`src/rtl/johnson_ctr_if.sv`:
```
// johnson_ctr_if: Johnson counter output bundle (state, phase index, illegal flag)
// out     - counter state, WIDTH bits
// phase   - index of current state, $clog2(2*WIDTH) bits
// illegal - high while out is not a Johnson pattern
interface johnson_ctr_if #(parameter int WIDTH = 4);
   localparam int PW = $clog2(2 * WIDTH);
   logic [WIDTH-1:0] out;
   logic [PW-1:0]    phase;
   logic             illegal;
   modport master (output out, phase, illegal);
   modport slave  (input out, phase, illegal);
endinterface

```
`src/rtl/johnson_ctr.sv`:
```
// johnson_ctr: self-correcting WIDTH-bit Johnson counter with phase decode
// clk  - rising-edge clock
// rstn - synchronous reset, active high (rstn=1 clears the counter)
// bus  - master side of johnson_ctr_if: out, phase, illegal
module johnson_ctr #(
   parameter int WIDTH = 4
) (
   input  logic          clk,
   input  logic          rstn,
   johnson_ctr_if.master bus
);
   localparam int PW = $clog2(2 * WIDTH);
   logic [WIDTH-1:0] q;
   logic [WIDTH-1:0] cur;
   logic [PW-1:0]    ones;
   logic             legal;
   assign bus.out = q;
   // decode and next state read the visible output so an upset on it is seen and corrected
   assign cur = bus.out;
   always_comb begin
      legal       = $countones(cur[WIDTH-1:1] ^ cur[WIDTH-2:0]) <= 1;
      ones        = PW'($countones(cur));
      // 2*WIDTH may wrap to 0 at PW bits; the subtraction is still correct modulo 2^PW
      bus.phase   = !legal ? '0 : cur[0] ? PW'(2 * WIDTH) - ones : ones;
      bus.illegal = !legal;
   end
   always_ff @(posedge clk) begin
      if (rstn || !legal) q <= '0;
      else q <= {~cur[0], cur[WIDTH-1:1]};
   end
endmodule

```
`src/flat_wrapper.sv`:
```
// flat-port wrapper written by rule: the top's interface ports become plain ports
module johnson_ctr_flat 
#(
   parameter int WIDTH = 4
)
  (clk, rstn, bus_out, bus_phase, bus_illegal);
  johnson_ctr_if #(.WIDTH(WIDTH)) bus_i ();
  input  logic clk;
  input  logic rstn;
  output wire logic [$bits(bus_i.out)-1:0] bus_out;
  output wire logic [$bits(bus_i.phase)-1:0] bus_phase;
  output wire logic [$bits(bus_i.illegal)-1:0] bus_illegal;
  assign bus_out = bus_i.out;
  assign bus_phase = bus_i.phase;
  assign bus_illegal = bus_i.illegal;
  johnson_ctr #(.WIDTH(WIDTH)) u_core (.clk(clk), .rstn(rstn), .bus(bus_i));
endmodule
```
`config.mk`:
```
export PLATFORM = asap7
export DESIGN_NAME = johnson_ctr_flat
export DESIGN_NICKNAME = d
export VERILOG_FILES = /design/src/rtl/johnson_ctr_if.sv /design/src/rtl/johnson_ctr.sv /design/src/flat_wrapper.sv
export SDC_FILE = /design/constraint.sdc
export NUM_CORES = 1
export LEC_CHECK = 0
export ABC_CLOCK_PERIOD_IN_PS = 210
export BUFFER_PORTS_ARGS = -buffer_cell BUFx2_ASAP7_75t_R
export CAP_MARGIN = 30
export CORE_AREA = 1 1 5.1 5.3
export CORNER = BC
export CTS_CLUSTER_SIZE = 25
export DETAILED_ROUTE_END_ITERATION = 8
export DIE_AREA = 0 0 6.1 6.3
export SYNTH_ARGS = -nofsm -noshare
export SYNTH_HDL_FRONTEND = slang
export SYNTH_SLANG_ARGS = --single-unit
```
`constraint.sdc`:
```
# times in ps, capacitances in fF
create_clock -name clk -period 210 [get_ports clk]
set_input_delay 31.5 -clock clk [delete_from_list [all_inputs] [get_ports clk]]
set_output_delay 31.5 -clock clk [all_outputs]
set_load 2 [all_outputs]
```
`asap7_excerpts/config.mk`:
```
# Some lines of asap7/config.mk
# The design's config.mk overrides what is set with ?=.
export DONT_USE_CELLS          = *x1p*_ASAP7* *xp*_ASAP7*
export DONT_USE_CELLS          += SDF* ICG*
export MIN_ROUTING_LAYER       ?= M2
export MIN_CLK_ROUTING_LAYER   ?= M4
export MAX_ROUTING_LAYER       ?= M7
```
`asap7_excerpts/tech.lef`:
```
# Some lines of asap7/lef/asap7_tech_1x_201209.lef
LAYER M1
  TYPE ROUTING ;
  DIRECTION VERTICAL ;
  PITCH 0.036 ;
  WIDTH 0.018 ;
END M1
LAYER M2
  TYPE ROUTING ;
  DIRECTION HORIZONTAL ;
  WIDTH 0.018 ;
  PITCH 0.045 0.036 ;
END M2
LAYER M3
  TYPE ROUTING ;
  DIRECTION VERTICAL ;
  PITCH 0.036 ;
  WIDTH 0.018 ;
END M3
LAYER M4
  TYPE ROUTING ;
  DIRECTION HORIZONTAL ;
  PITCH 0.048 ;
  WIDTH 0.024 ;
END M4
LAYER M5
  TYPE ROUTING ;
  DIRECTION VERTICAL ;
  PITCH 0.048 ;
  WIDTH 0.024 ;
END M5
LAYER M6
  TYPE ROUTING ;
  DIRECTION HORIZONTAL ;
  PITCH 0.064 ;
  WIDTH 0.032 ;
END M6
LAYER M7
  TYPE ROUTING ;
  DIRECTION VERTICAL ;
  PITCH 0.064 ;
  WIDTH 0.032 ;
  TYPE ROUTING ;
  DIRECTION VERTICAL ;
END M7
# Some lines of asap7/lef/asap7sc7p5t_28_R_1x_220121a.lef
SITE asap7sc7p5t
  CLASS CORE ;
  SIZE 0.054 BY 0.270 ;
END asap7sc7p5t
```
`asap7_excerpts/setRC.tcl`:
```
# Some lines of asap7/setRC.tcl
# kohm/um and fF/um, for estimates until the routed wires are extracted.
set_layer_rc -layer M2 -resistance 4.62311E-02 -capacitance 1.84542E-01
set_layer_rc -layer M3 -resistance 3.63251E-02 -capacitance 1.53955E-01
set_layer_rc -layer M4 -resistance 2.03083E-02 -capacitance 1.89434E-01
set_layer_rc -layer M5 -resistance 1.93005E-02 -capacitance 1.71593E-01
set_layer_rc -layer M6 -resistance 1.18619E-02 -capacitance 1.76146E-01
set_layer_rc -layer M7 -resistance 1.25311E-02 -capacitance 1.47030E-01
set_wire_rc -signal -resistance 3.23151E-02 -capacitance 1.73323E-01
set_wire_rc -clock -resistance 5.13971E-02 -capacitance 1.44549E-01
```
`asap7_excerpts/cells.lib`:
```
/* Parts of the Liberty data used for synthesis and timing (excerpt, values as in the source).
   Cells: for some kinds of gate, the type with the most instances after synthesis of the first run.
   It also covers part of the worst setup path after layout of the first run. Delay tables are given
   for some arcs of that path, cut to the rows and columns near its slews and loads. Where several
   tables fit an arc's edges, the slowest sets its delay; tables that set no delay on this path are
   left out. The other tables are samples, cut to their first index points. All files have the units
   and conditions of the first. Everything else is left out. */
/* asap7/lib/NLDM/asap7sc7p5t_AO_RVT_FF_nldm_211120.lib.gz */
library (asap7sc7p5t_AO_RVT_FF_nldm_211120) {
  delay_model : table_lookup;
  capacitive_load_unit (1,ff);
  leakage_power_unit : "1pW";
  time_unit : "1ps";
  voltage_unit : "1V";
  input_threshold_pct_fall : 50;
  input_threshold_pct_rise : 50;
  nom_temperature : 0;
  nom_voltage : 0.77;
  output_threshold_pct_fall : 50;
  output_threshold_pct_rise : 50;
  slew_lower_threshold_pct_fall : 10;
  slew_lower_threshold_pct_rise : 10;
  slew_upper_threshold_pct_fall : 90;
  slew_upper_threshold_pct_rise : 90;
  operating_conditions (PVT_0P77V_0C) {
    process : 1;
    temperature : 0;
    voltage : 0.77;
  }
  lu_table_template (delay_template_7x7_x1) {
    variable_1 : input_net_transition;
    variable_2 : total_output_net_capacitance;
  }
  cell (AO21x1_ASAP7_75t_R) {
    area : 0.08748;
    leakage_power () {
      value : 82.0151;
    }
    pin (Y) {
      direction : output;
      function : "(A1 * A2) + (B)";
    }
    pin (A1) {
      direction : input;
      capacitance : 0.620008;
      rise_capacitance : 0.620008;
      fall_capacitance : 0.611597;
    }
    pin (A2) {
      direction : input;
      capacitance : 0.634173;
      rise_capacitance : 0.634173;
      fall_capacitance : 0.634001;
    }
    pin (B) {
      direction : input;
      capacitance : 0.634463;
      rise_capacitance : 0.626818;
      fall_capacitance : 0.634463;
    }
  }
  cell (AO21x2_ASAP7_75t_R) {
    area : 0.10206;
    pin (Y) {
      direction : output;
      function : "(A1 * A2) + (B)";
      timing () {
        related_pin : "B";
        timing_sense : positive_unate;
        timing_type : combinational;
        when : "(!A1 * A2)";
        cell_fall (delay_template_7x7_x1) {
          index_1 ("5, 10");
          index_2 ("1.44, 2.88");
          values ( \
            "18.1785, 20.662", \
            "19.3055, 21.7976" \
          );
        }
      }
    }
    pin (A1) {
      direction : input;
      capacitance : 0.619635;
      rise_capacitance : 0.619635;
      fall_capacitance : 0.612907;
    }
    pin (A2) {
      direction : input;
      capacitance : 0.635558;
      rise_capacitance : 0.635482;
      fall_capacitance : 0.635558;
    }
    pin (B) {
      direction : input;
      capacitance : 0.635811;
      rise_capacitance : 0.628616;
      fall_capacitance : 0.635811;
    }
  }
}
/* asap7/lib/NLDM/asap7sc7p5t_INVBUF_RVT_FF_nldm_220122.lib.gz */
library (asap7sc7p5t_INVBUF_RVT_FF_nldm_211120) {
  lu_table_template (delay_template_7x7_x1) {
    variable_1 : input_net_transition;
    variable_2 : total_output_net_capacitance;
  }
  cell (BUFx2_ASAP7_75t_R) {
    area : 0.0729;
    pin (Y) {
      direction : output;
      function : "A";
      timing () {
        related_pin : "A";
        timing_sense : positive_unate;
        timing_type : combinational;
        cell_fall (delay_template_7x7_x1) {
          index_1 ("5, 10");
          index_2 ("1.44, 2.88, 5.76");
          values ( \
            "13.3951, 15.6055, 19.421", \
            "15.033, 17.2451, 21.0313" \
          );
        }
      }
    }
    pin (A) {
      direction : input;
      capacitance : 0.577042;
      rise_capacitance : 0.577042;
      fall_capacitance : 0.576706;
    }
  }
  cell (BUFx6f_ASAP7_75t_R) {
    area : 0.1458;
    leakage_power () {
      value : 260.93;
    }
    pin (Y) {
      direction : output;
      function : "A";
    }
    pin (A) {
      direction : input;
      capacitance : 1.33316;
      rise_capacitance : 1.33316;
      fall_capacitance : 1.32962;
    }
  }
  cell (CKINVDCx12_ASAP7_75t_R) {
    area : 0.37908;
    pin (Y) {
      direction : output;
      function : "!A";
      timing () {
        related_pin : "A";
        timing_sense : negative_unate;
        timing_type : combinational;
        cell_fall (delay_template_7x7_x1) {
          index_1 ("40, 80, 160");
          index_2 ("11.52, 23.04, 46.08");
          values ( \
            "11.499, 16.027, 23.0047", \
            "14.2072, 20.2007, 29.5006", \
            "17.2759, 25.3042, 37.7479" \
          );
        }
      }
    }
    pin (A) {
      direction : input;
      capacitance : 7.99726;
      rise_capacitance : 7.99726;
      fall_capacitance : 7.98572;
    }
  }
}
/* asap7/lib/NLDM/asap7sc7p5t_OA_RVT_FF_nldm_211120.lib.gz */
library (asap7sc7p5t_OA_RVT_FF_nldm_211120) {
  lu_table_template (delay_template_7x7_x1) {
    variable_1 : input_net_transition;
    variable_2 : total_output_net_capacitance;
  }
  cell (OA211x2_ASAP7_75t_R) {
    area : 0.11664;
    leakage_power () {
      value : 109.87;
    }
    pin (Y) {
      direction : output;
      function : "(A1 * B * C) + (A2 * B * C)";
      timing () {
        related_pin : "C";
        timing_sense : positive_unate;
        timing_type : combinational;
        when : "(A1 * A2 * B)";
        cell_fall (delay_template_7x7_x1) {
          index_1 ("10, 20");
          index_2 ("1.44, 2.88, 5.76");
          values ( \
            "28.6706, 31.5883, 36.2155", \
            "31.9513, 34.8739, 39.486" \
          );
        }
      }
    }
    pin (A1) {
      direction : input;
      capacitance : 0.541166;
      rise_capacitance : 0.536639;
      fall_capacitance : 0.541166;
    }
    pin (A2) {
      direction : input;
      capacitance : 0.570419;
      rise_capacitance : 0.570067;
      fall_capacitance : 0.570419;
    }
    pin (B) {
      direction : input;
      capacitance : 0.437017;
      rise_capacitance : 0.437017;
      fall_capacitance : 0.430291;
    }
    pin (C) {
      direction : input;
      capacitance : 0.447261;
      rise_capacitance : 0.447261;
      fall_capacitance : 0.439142;
    }
  }
}
/* asap7/lib/NLDM/asap7sc7p5t_SIMPLE_RVT_FF_nldm_211120.lib.gz */
library (asap7sc7p5t_SIMPLE_RVT_FF_nldm_250407) {
  cell (AND2x2_ASAP7_75t_R) {
    area : 0.08748;
    cell_leakage_power : 91.3895;
    leakage_power () {
      value : 91.3895;
    }
    pin (Y) {
      direction : output;
      function : "(A * B)";
    }
    pin (A) {
      direction : input;
      capacitance : 0.565527;
      rise_capacitance : 0.565527;
      fall_capacitance : 0.554236;
    }
    pin (B) {
      direction : input;
      capacitance : 0.577011;
      rise_capacitance : 0.576139;
      fall_capacitance : 0.577011;
    }
  }
}
/* asap7/lib/NLDM/asap7sc7p5t_SEQ_RVT_FF_nldm_220123.lib */
library (asap7sc7p5t_SEQ_RVT_FF_nldm_220123) {
  lu_table_template (delay_template_7x7) {
    variable_1 : input_net_transition;
    variable_2 : total_output_net_capacitance;
  }
  power_lut_template (passive_power_template_7x1) {
    variable_1 : input_transition_time;
  }
  cell (DFFHQNx1_ASAP7_75t_R) {
    area : 0.2916;
    leakage_power () {
      value : 150.698;
    }
    pin (QN) {
      direction : output;
      function : "IQN";
      timing () {
        related_pin : "CLK";
        timing_sense : non_unate;
        timing_type : rising_edge;
        cell_rise (delay_template_7x7) {
          index_1 ("5, 10, 20");
          index_2 ("2.88, 5.76, 11.52, 23.04");
          values ( \
            "42.5329, 51.6495, 67.6078, 98.0141", \
            "44.0722, 53.2093, 69.1807, 99.5755", \
            "46.6707, 55.7888, 71.7458, 102.15" \
          );
        }
      }
    }
    pin (CLK) {
      direction : input;
      capacitance : 0.52201;
      rise_capacitance : 0.517449;
      fall_capacitance : 0.52201;
      internal_power () {
        when : "(!D * !QN)";
        fall_power (passive_power_template_7x1) {
          index_1 ("5, 10");
          values ( \
            "0.729938, 0.724046" \
          );
        }
      }
    }
    pin (D) {
      direction : input;
      capacitance : 0.62135;
      rise_capacitance : 0.62135;
      fall_capacitance : 0.619256;
    }
    ff (IQN,IQNN) {
      clocked_on : "CLK";
      next_state : "!D";
    }
  }
}
```
Word level (Yosys, flattened, before mapping):

Cells that the tools add are included.

* flip-flop bits (word level): 4
* input bits: 2
* output and inout port bits: 8
* word-level logic and storage cells: 14

* add/subtract/negate cells: 6
* $lt $le $gt $ge: 1
* muxes and demuxes: 2
* bitwise gates (word level): 2
* reduce and logical (&&, ||, !) cells: 2

Operators by type and width (number)
* 32-bit by 1-bit adder with 32-bit output: 1
* 32-bit by 2-bit <= comparator with 1-bit output (second input constant): 1
* 1-bit by 1-bit adder with 2-bit output: 3
* 3-bit 2-to-1 mux: 2
* 3-bit adder: 1
* 1-bit by 3-bit subtractor with 3-bit output (first input constant): 1
* 3-bit bitwise XOR: 1
* 1-bit logical NOT: 1
* 1-bit logical OR: 1
* 1-bit NOT: 1

Longest topological paths before layout:

Gate-level depths: netlist of the first run.

* depth in word-level cells: 6
* gate-level depth with buffers: 4
* gate-level depth less buffers: 3

Least setup slack after synthesis of the first run:

No wires, ideal clock.

* path kind: register to output
* start point: reg u_core.q[1] (netlist: u_core.bus.out[1])
* end point: out bus_illegal
* arrival: 110.5 ps
* required time: 178.5 ps
* setup slack: 68.0 ps
* cell stages (with the launch flop): 5
* buffers on the path: 1
* cell sequence: DFFHQNx1 > BUFx6f > OR2x2 > OA211x2 > AO21x2

* cells in the longest elaborated chain, start to end: 5

RTL lines
* start, declared: line johnson_ctr.sv:13 `logic [WIDTH-1:0] q;`
* start signal, assigned: line johnson_ctr.sv:29 `else q <= {~cur[0], cur[WIDTH-1:1]};`
* 3-bit bitwise XOR: line johnson_ctr.sv:21 `legal = $countones(cur[WIDTH-1:1] ^ cur[WIDTH-2:0]) <= 1;`
* 1-bit by 1-bit adder with 2-bit output: line johnson_ctr.sv:21
* 32-bit by 1-bit adder with 32-bit output: line johnson_ctr.sv:21
* 32-bit by 2-bit <= comparator with 1-bit output: line johnson_ctr.sv:21
* 1-bit logical NOT
* end, declared: line flat_wrapper.sv:12 `output wire logic [$bits(bus_i.illegal)-1:0] bus_illegal;`

No other way between the ends.

Final worst setup path of the first run:

* start point: reg u_core.q[2] (netlist: u_core.bus.out[2])
* end point: out bus_illegal

* cells in the longest elaborated chain, start to end: 5

RTL lines (line)
* 3-bit bitwise XOR (*): johnson_ctr.sv:21
* 1-bit by 1-bit adder with 2-bit output: johnson_ctr.sv:21
* 32-bit by 1-bit adder with 32-bit output (*): johnson_ctr.sv:21
* 32-bit by 2-bit <= comparator with 1-bit output (*): johnson_ctr.sv:21
* 1-bit logical NOT (*)

Every way passes the cells marked *; elsewhere a longest branch is shown, timed or not.

Use of the excerpt's cells after synthesis of the first run:

Cells by type
* DFFHQNx1: number 4, total area 1.166 um^2
* AND2x2: number 4, total area 0.350 um^2
* AO21x1: number 3, total area 0.262 um^2
* BUFx6f: number 2, total area 0.292 um^2
* OA211x2: number 2, total area 0.233 um^2
* CKINVDCx12: number 1, total area 0.379 um^2
* AO21x2: number 1, total area 0.102 um^2
* types not in the excerpt (10): number 15, total area 1.458 um^2
* total: number 32, total area 4.243 um^2

Worst setup path after layout of the first run, arc by arc:

Extracted parasitics: loads include the wires, and delays are computed at the effective capacitance, not at the whole load.

* path kind: register to output
* launch clock arrival: 24.9 ps

Arc by arc
* DFFHQNx1: timing arc CLK->QN, edge in and out rise->rise, wire delay to the input 0.0 ps, slew at the input 6.7 ps, load 11.02 fF, arc delay 66.0 ps
* CKINVDCx12: timing arc A->Y, edge in and out rise->fall, wire delay to the input 1.6 ps, slew at the input 74.7 ps, load 3.47 fF, arc delay 9.8 ps
* OA211x2: timing arc C->Y, edge in and out fall->fall, wire delay to the input 0.4 ps, slew at the input 13.4 ps, load 0.70 fF, arc delay 28.3 ps
* AO21x2: timing arc B->Y, edge in and out fall->fall, wire delay to the input 0.1 ps, slew at the input 9.3 ps, load 0.64 fF, arc delay 17.7 ps
* BUFx2: timing arc A->Y, edge in and out fall->fall, wire delay to the input 0.1 ps, slew at the input 6.1 ps, load 2.13 fF, arc delay 14.7 ps

* arrival: 163.7 ps
* required time: 178.5 ps
* setup slack: 14.8 ps

==> impl_metrics.csv, run 1 <==
group,metric,value,unit
status,status,"finished clean",
yosys,syn-cell-area,4.24,sq um
yosys,yosys.area.top_type_share,27.5,%
sta,period_needed,195,ps
clocking,postCtsResizedCells,0,
finish,largest_reg_flops,4,
route,first_pass_iters,1,
route,vias,317,
grt,grt_pass1_wl,125,um
critical_path,startpoint_type,"flip-flop",
finish,area_growth,34.4,%
finish,drive_above_1_share,64.3,%
critical_path,arrival,164,ps
run,maxCapViolCount,0,
sta,max_freq,5.12,GHz
finish,mostFrequentLayoutCells,"12 x BUFx2, 4 x AND2x2, 4 x DFFHQNx1",
sta,maxSlewViolCount,0,
clocking,clk_latency,25,ps
yosys,ys_seq_elements,4,
route,dr_wl_m4,5,um
yosys,syn-mean-instance-area,0.133,sq um
sta,setup_tns,0,ps
placed_design,dp_cells,69,
yosys,synthCells,32,
clocking,post-cts-setup-buffers,0,
sta,clock_skew,0.902,ps
finish,final_util,34.8,%
route,wl_m3,37,um
power_and_ir_drop,p_leak,3.17,nW
placed_design,post-dp-hpwl,59.6,um
floorplan,fp.dieW,6.10,um
grt,grt_max_degree,8,
clocking,cts_hold_buffers,0,
clocking,cts_buffers,3,
sta,timing_hold_violations_final,0,
critical_path,crit_fanout,5,
floorplan,rows,15,
sta,setup_viol,0,
clocking,root_buffer,"BUFx2",
floorplan,ioPinCount,10,
route,drt_iter0_drc,0,
critical_path,slowest_stage,"DFFHQNx1",
clocking,cts.clk_slew.worst_paths,7,ps
clocking,cts_tree,"built",
worst_hold_path,hold_path_class,"in2reg",
yosys,yosys-top-cells-area,"DFFHQNx1 27%, CKINVDCx12 8.9%, AND2x2 8.2%",
yosys,ys_seq_area_share,27.5,%
power_and_ir_drop,p_per_area,14400,nW/um^2
yosys,synthesis.nets,34,
power_and_ir_drop,peakVddDrop,0.00276,V
grt,grt_usage,2.87,%
sta,rsz0062_at_grt,"false",
yosys,synth_cell_types,17,
floorplan,fp.dieArea,38.4,sq um
route,wire_per_inst,1.03,um
route,finalWirelength,74,um
sta,tightest_slew,74.7,ps
sta,period_share,93.0,%
route,m2_length,26,um
route,ant_nets,0,
critical_path,cp.required,179,ps
floorplan,start_util,25.9,%
placed_design,gp_congestion,0.457,
grt,gr-total-overflow,0,
critical_path,cp-end-kind,"primary output",
finish,final_cells,72,
finish,final_common_cell,"BUFx2",
critical_path,cp_cell_sequence,"CKINVDCx12, OA211x2, AO21x2, BUFx2",
clocking,htreeDepth,1,
route,drc,0,
route,vias_per_cell,4.40,
critical_path,crit_path_max_incr_delay,66,ps
clocking,cts.sinks,4,
yosys,synth_top_cell_by_area,"DFFHQNx1",
placed_design,io_buffers,9,
critical_path,crit_type,"reg2out",
floorplan,core,16.4,sq um
finish,n_antenna_cell,0,
clocking,clk_path_buf_depth,2,
floorplan,die_y,6.30,um
yosys,yosys_warnings,1,
finish,nets,46,
grt,first_global_vias,310,
sta,slew_headroom,76.6,%
per-stage QoR:
stage | setup WS (ps) | instance area (sq um) | total power, mW | hold slack [ps]
after floorplan | 68.0 | 4.24 | 0.0495 | 36.7
after global placement | 42.2 | 5.48 | 0.0530 | 50.0
after detailed placement | 42.2 | 5.48 | 0.0530 | 50.6
after CTS | 14.0 | 5.70 | 0.0831 | 24.1
after global routing | 9.73 | 5.70 | 0.0853 | 24.9
final | 14.8 | 5.70 | 0.0822 | 25.0
critical path: cells and delay by family (launching register included):
kind / cells / cell delay, ps
flops: 1 / 66
compound gates: 2 / 46
buf+inv: 2 / 24
power by group:
part	switching (mW)	leakage, nW	internal (mW)	total (mW)
clock	0.0112	0.130	0.0188	0.0300
sequential	0.00395	0.645	0.0306	0.0346
combinational	0.00772	2.39	0.00993	0.0177
total	0.0229	3.17	0.0593	0.0822
cell type report:
type	instances	area [sq um]
inverters	5	0.583
well taps	30	0.875
clock buffers	3	0.219
multi-input cells	20	2.11
repair buffers	10	0.744
fillers	98	10.7
flip-flops and latches	4	1.17
routing by layer:
metal | global-route usage (%) | up-vias | part of all wire, %
M1 | - | 127 | -
M2 | 5.21 | 165 | 35
M3 | 5.13 | 15 | 50
M4 | 2.06 | 10 | 6.8
M5 | 1.85 | 0 | 5.4
M6 | 0 | 0 | 0
M7 | 0 | - | 0
logic make-up after synthesis:
| logic type | count (synthesis) | synth area share [%] |
|---|---|---|
| AO/OA/AOI/OAI | 12 | 33.3 |
| flip-flops | 4 | 27.5 |
| AND/OR/NAND/NOR | 8 | 16.5 |
| buffers and inverters | 8 | 22.7 |
synth_stat cells:
cell type   n
AND2x2      4
AND3x1      2
AO21x1      3
AO21x2      1
AOI211x1    2
AOI21x1     1
BUFx3       1
BUFx6f      2
CKINVDCx12  1
DFFHQNx1    4
INVx1       2
INVx2       2
NOR2x1      1
OA211x2     2
OA21x2      2
OA22x2      1
OR2x2       1
final timing paths:
check                                       start           endpoint  slack (ps)  cells past startpoint
worst min-delay path                         rstn  u_core.bus.out[3]          25                      3
worst max-delay path            u_core.bus.out[2]        bus_illegal          15                      4
worst max register to register  u_core.bus.out[2]  u_core.bus.out[3]          82                      3
worst min register to register  u_core.bus.out[1]  u_core.bus.out[0]          50                      1
Note: power is estimated with default switching activity, not from simulation.
==> inputs of run 2 (changes only) <==
- ABC_AREA: not set -> 1
==> impl_metrics.csv, run 2 <==
group,metric,value,unit
clocking,htreeDepth,1,
sta,setup_viol,0,
critical_path,arrival,165,ps
critical_path,cpMostUsedCell,"NAND2x2",
critical_path,crit_type,"reg2out",
floorplan,rows,15,
yosys,synth-main-ff-cell,"DFFHQNx1",
sta,period_needed,197,ps
finish,drive_above_1_share,55.6,%
clocking,postCtsResizedCells,0,
route,drt_iter0_drc,1,
route,vias,212,
power_and_ir_drop,p_per_area,20700,nW/um^2
sta,clock_skew,0.777,ps
yosys,ys_seq_elements,4,
clocking,cts_hold_buffers,0,
worst_hold_path,hold_path_class,"in2reg",
critical_path,startpoint_type,"flip-flop",
sta,whs,24.1,ps
placed_design,post_dp_cell_area,5.06,sq um
clocking,post-cts-setup-buffers,0,
critical_path,cp.required,179,ps
floorplan,fp.dieW,6.10,um
critical_path,worst-path-stages,5,
critical_path,cp_num_buf_inv,1,
route,ant_nets,0,
floorplan,core,16.4,sq um
sta,period_share,93.6,%
sta,max_freq,5.09,GHz
power_and_ir_drop,peakVddDrop,0.00262,V
grt,grt_usage,2.04,%
critical_path,slowest_stage,"DFFHQNx1",
finish,mostFrequentLayoutCells,"12 x BUFx2, 5 x INVx1, 4 x XOR2x2, 4 x NOR3x1, 4 x DFFHQNx1",
finish,nets,40,
critical_path,worst-r2r-cell-count,4,
clocking,clk_path_buf_depth,2,
route,wire_per_inst,0.773,um
placed_design,gp_congestion,0.457,
yosys,yosys_warnings,1,
worst_hold_path,worstHoldPathCells,2,
critical_path,cp-end-kind,"primary output",
critical_path,cp_top_family,"flip-flops",
yosys,syn-mean-instance-area,0.144,sq um
placed_design,io_buffers,9,
grt,grt_pass1_wl,89,um
yosys,yosys-top-cells-count,"5 x INVx1, 4 x DFFHQNx1, 4 x NOR3x1, 4 x XOR2x2",
route,wl_m3,20,um
route,finalWirelength,51,um
sta,rsz0062_at_grt,"false",
route,first_pass_iters,2,
yosys,syn-cell-area,3.60,sq um
floorplan,die_y,6.30,um
grt,grt_max_degree,7,
yosys,synth_cell_types,8,
finish,final_common_cell,"BUFx2",
grt,gr-total-overflow,0,
finish,largest_reg_flops,4,
sta,timing_hold_violations_final,0,
sta,setup_tns,0,ps
route,m2_length,16,um
sta,tightest_slew,40.7,ps
worst_hold_path,min_from,"rstn",
finish,n_fill_cell,92,
critical_path,timing.critical_path.from,"u_core.bus.out[0]",
yosys,synthCells,25,
critical_path,r2r-start,"u_core.bus.out[0]",
route,dr_wl_m4,10,um
yosys,synthesis.nets,27,
route,vias_per_cell,3.21,
yosys,yosys-top-cells-area,"DFFHQNx1 32%, NOR3x1 18%, XOR2x2 18%",
finish,n_antenna_cell,0,
yosys,ys_seq_area_share,32.4,%
yosys,yosysMostFrequentCell,"INVx1",
grt,first_global_vias,227,
clocking,cts.sinks,4,
clocking,clk_latency,25,ps
status,status,"finished clean",
yosys,async_flop_share,0,%
clocking,cts_buffers,3,
yosys,synth_top_cell_by_area,"DFFHQNx1",
critical_path,cp_cell_sequence,"XOR2x2, NAND2x2, NAND2x2, NOR2x1, BUFx2",
sta,maxSlewViolCount,0,
power_and_ir_drop,p_leak,2.79,nW
route,drc,0,
yosys,yosys.area.top_type_share,32.4,%
floorplan,start_util,22.0,%
floorplan,ioPinCount,10,
finish,stdcell_area,5.28,sq um
floorplan,fp.dieArea,38.4,sq um
clocking,root_buffer,"BUFx2",
run,maxCapViolCount,0,
critical_path,crit_path_max_incr_delay,51,ps
critical_path,crit_fanout,6,
clocking,cts_tree,"built",
finish,area_growth,46.6,%
clocking,cts.clk_slew.worst_paths,7,ps
sta,slew_headroom,87.3,%
==> run 2: cell type report <==
| class | instances | area [sq um] | area share (%) |
|---|---|---|---|
| tap | 30 | 0.875 | 16.6 |
| clock buffer | 3 | 0.219 | 4.14 |
| sequential | 4 | 1.17 | 22.1 |
| timing repair buffer | 9 | 0.656 | 12.4 |
| inverter | 5 | 0.219 | 4.14 |
| multi-input combinational | 15 | 2.14 | 40.6 |
==> run 2: per-stage QoR <==
step                power [mW]  worst slack [ps]  util, %  cells
finish                   0.109              13.4     32.2     66
global placement        0.0801              40.0     30.8     63
global route             0.114              6.90     32.2     66
detailed placement      0.0804              39.4     30.8     63
floorplan               0.0709              54.6        -     25
CTS                      0.110              12.0     32.2     66
==> run 2: path summary, 6_finish.rpt <==
check,to,slack (ps)
worst max-delay path,bus_phase[2],13
worst min-delay path,u_core.bus.out[0],24
worst min register to register,u_core.bus.out[2],50
worst max register to register,u_core.bus.out[0],79
==> run 2: layer usage <==
metal | GRT usage (%) | vias to the layer above | part of all wire, %
M7 | 0 | - | 0
M6 | 0 | 0 | 0
M5 | 1.96 | 0 | 5.9
M4 | 2.29 | 5 | 20
M3 | 2.69 | 14 | 39
M2 | 3.58 | 98 | 31
M1 | - | 95 | -
==> run 2: kinds of logic (layout without fill, tap and decap cells) <==
| kind of cell | after synthesis | after routing | share of synthesized area, % |
|---|---|---|---|
| XOR/XNOR | 5 | 5 | 22.3 |
| buffers and inverters | 6 | 17 | 8.10 |
| flip-flops | 4 | 4 | 32.4 |
| AND/OR/NAND/NOR | 10 | 10 | 37.2 |
==> run 2: power by group <==
part / leakage, nW / internal, mW / total (mW) / switching, mW
clock: 0.130 / 0.0188 / 0.0300 / 0.0112
combinational: 2.02 / 0.0199 / 0.0406 / 0.0207
sequential: 0.643 / 0.0334 / 0.0386 / 0.00518
total: 2.79 / 0.0721 / 0.109 / 0.0371
==> inputs of run 3 (changes only) <==
- REMOVE_ABC_BUFFERS: not set -> 1
==> impl_metrics.csv, run 3 (same netlist as run 2, synthesis figures left out) <==
group,metric,value,unit
finish,drive_above_1_share,55.6,%
route,vias_per_cell,3.35,
critical_path,r2r_slack,78,ps
clocking,cts_tree,"built",
clocking,post-cts-setup-buffers,0,
worst_hold_path,min_from,"rstn",
critical_path,rr_endpoint,"u_core.bus.out[1]",
sta,max_freq,5.09,GHz
clocking,cts_buffers,3,
floorplan,die_y,6.30,um
clocking,cts.sinks,4,
status,status,"finished clean",
grt,grt_usage,2.13,%
sta,timing_hold_violations_final,0,
floorplan,ioPinCount,10,
sta,setup_viol,0,
critical_path,worst-path-stages,5,
critical_path,crit_fanout,6,
critical_path,cp_top_family,"flip-flops",
floorplan,core,16.4,sq um
route,wl_m3,17,um
clocking,clk_latency,25,ps
placed_design,io_buffers,9,
placed_design,gp_congestion,0.458,
clocking,root_buffer,"BUFx2",
power_and_ir_drop,p_int,0.0721,mW
sta,slew_headroom,87.0,%
critical_path,cp.required,179,ps
finish,largest_reg_flops,4,
critical_path,crit_type,"reg2out",
worst_hold_path,min_to,"u_core.bus.out[0]",
power_and_ir_drop,combPwrFrac,37.2,%
power_and_ir_drop,p_leak,2.79,nW
sta,clock_skew,0.700,ps
route,wire_per_inst,0.803,um
clocking,clk_path_buf_depth,2,
floorplan,start_util,22.0,%
placed_design,dp_cells,63,
finish,stdcell_area,5.28,sq um
placed_design,post_dp_cell_area,5.06,sq um
critical_path,r2r-start,"u_core.bus.out[2]",
route,ant_nets,0,
floorplan,fp.dieArea,38.4,sq um
floorplan,rows,15,
power_and_ir_drop,power.share.sequential,35.3,%
sta,tightest_slew,41.5,ps
power_and_ir_drop,peakVddDrop,0.00286,V
grt,first_global_vias,212,
sta,maxSlewViolCount,0,
power_and_ir_drop,p_switching,0.0375,mW
critical_path,startpoint_type,"flip-flop",
route,dr_wl_m4,9,um
route,first_pass_iters,1,
critical_path,worst-r2r-cell-count,4,
sta,setup_tns,0,ps
power_and_ir_drop,power_frac_clock,27.6,%
finish,final_common_cell,"BUFx2",
worst_hold_path,hold_path_class,"in2reg",
critical_path,cp_num_buf_inv,1,
placed_design,post-dp-hpwl,45.5,um
power_and_ir_drop,p_per_area,20800,nW/um^2
grt,grt_pass1_wl,92,um
route,vias,221,
critical_path,cpMostUsedCell,"NAND2x2",
route,finalWirelength,53,um
grt,grt_max_degree,7,
finish,final_cells,66,
run,maxCapViolCount,0,
critical_path,cp-end-kind,"primary output",
critical_path,cp_cell_sequence,"XOR2x2, NAND2x2, NAND2x2, NOR2x1, BUFx2",
worst_hold_path,worstHoldPathCells,2,
critical_path,slowest_stage,"DFFHQNx1",
route,m2_length,24,um
critical_path,crit_path_max_incr_delay,51,ps
clocking,postCtsResizedCells,0,
route,drt_iter0_drc,0,
clocking,cts.clk_slew.worst_paths,7,ps
sta,rsz0062_at_grt,"false",
finish,n_antenna_cell,0,
clocking,htreeDepth,1,
sta,whs,24.3,ps
grt,gr-total-overflow,0,
critical_path,arrival,165,ps
power_and_ir_drop,sw_frac_of_total,34.2,%
clocking,cts_hold_buffers,0,
power_and_ir_drop,total_power,0.110,mW
sta,period_needed,196,ps
sta,period_share,93.5,%
floorplan,fp.dieW,6.10,um
finish,area_growth,46.6,%
finish,mostFrequentLayoutCells,"12 x BUFx2, 5 x INVx1, 4 x XOR2x2, 4 x NOR3x1, 4 x DFFHQNx1",
finish,nets,40,
route,drc,0,
==> run 3: cell counts in the layout (fill, tap and decap cells not counted) <==
Identical to the previous run, type by type.
==> run 3: area by class of cell <==
type                    count  area (sq um)
clock buffers               3         0.219
inverters                   5         0.219
multi-input cells          15          2.14
repair buffers              9         0.656
fillers                    89          11.1
well taps                  30         0.875
flip-flops and latches      4          1.17
==> run 3: worst max-delay path by stage <==
stage	start	to	slack [ps]
after floorplan	u_core.bus.out[0]	bus_phase[2]	55
after global placement	u_core.bus.out[2]	bus_phase[2]	39
after detailed placement	u_core.bus.out[2]	bus_phase[2]	40
after CTS	u_core.bus.out[2]	bus_phase[2]	13
after global routing	u_core.bus.out[2]	bus_phase[2]	7
final	u_core.bus.out[2]	bus_phase[2]	14
==> run 3: per-layer routing <==
metal / global-route usage [%] / part of all wire [%]
M2: 4.90 / 45
M3: 2.28 / 32
M4: 1.95 / 17
M5: 1.96 / 1.9
M6: 0 / 0
M7: 0 / 0
==> run 3: through the flow <==
| stage | util [%] | setup slack [ps] |
|---|---|---|
| final | 32.2 | 13.7 |
| after CTS | 32.2 | 12.7 |
| after global placement | 30.8 | 39.0 |
| after detailed placement | 30.8 | 40.2 |
| after floorplan | - | 54.6 |
| after global routing | 32.2 | 6.83 |
==> run 3: worst register-to-register path, stage by stage (launching register included) <==
cell and delay, ps:
DFFHQNx1 51, XOR2x2 33, NAND2x2 12, NAND2x2 14, NOR3x1 11
==> run 3: power groups by stage <==
stage | Combinational, mW | Sequential (mW) | Clock (mW)
floorplan | 0.0312 | 0.0386 | 0
global placement | 0.0410 | 0.0392 | 0
detailed placement | 0.0412 | 0.0393 | 0
CTS | 0.0412 | 0.0387 | 0.0308
global route | 0.0428 | 0.0390 | 0.0325
finish | 0.0407 | 0.0386 | 0.0302
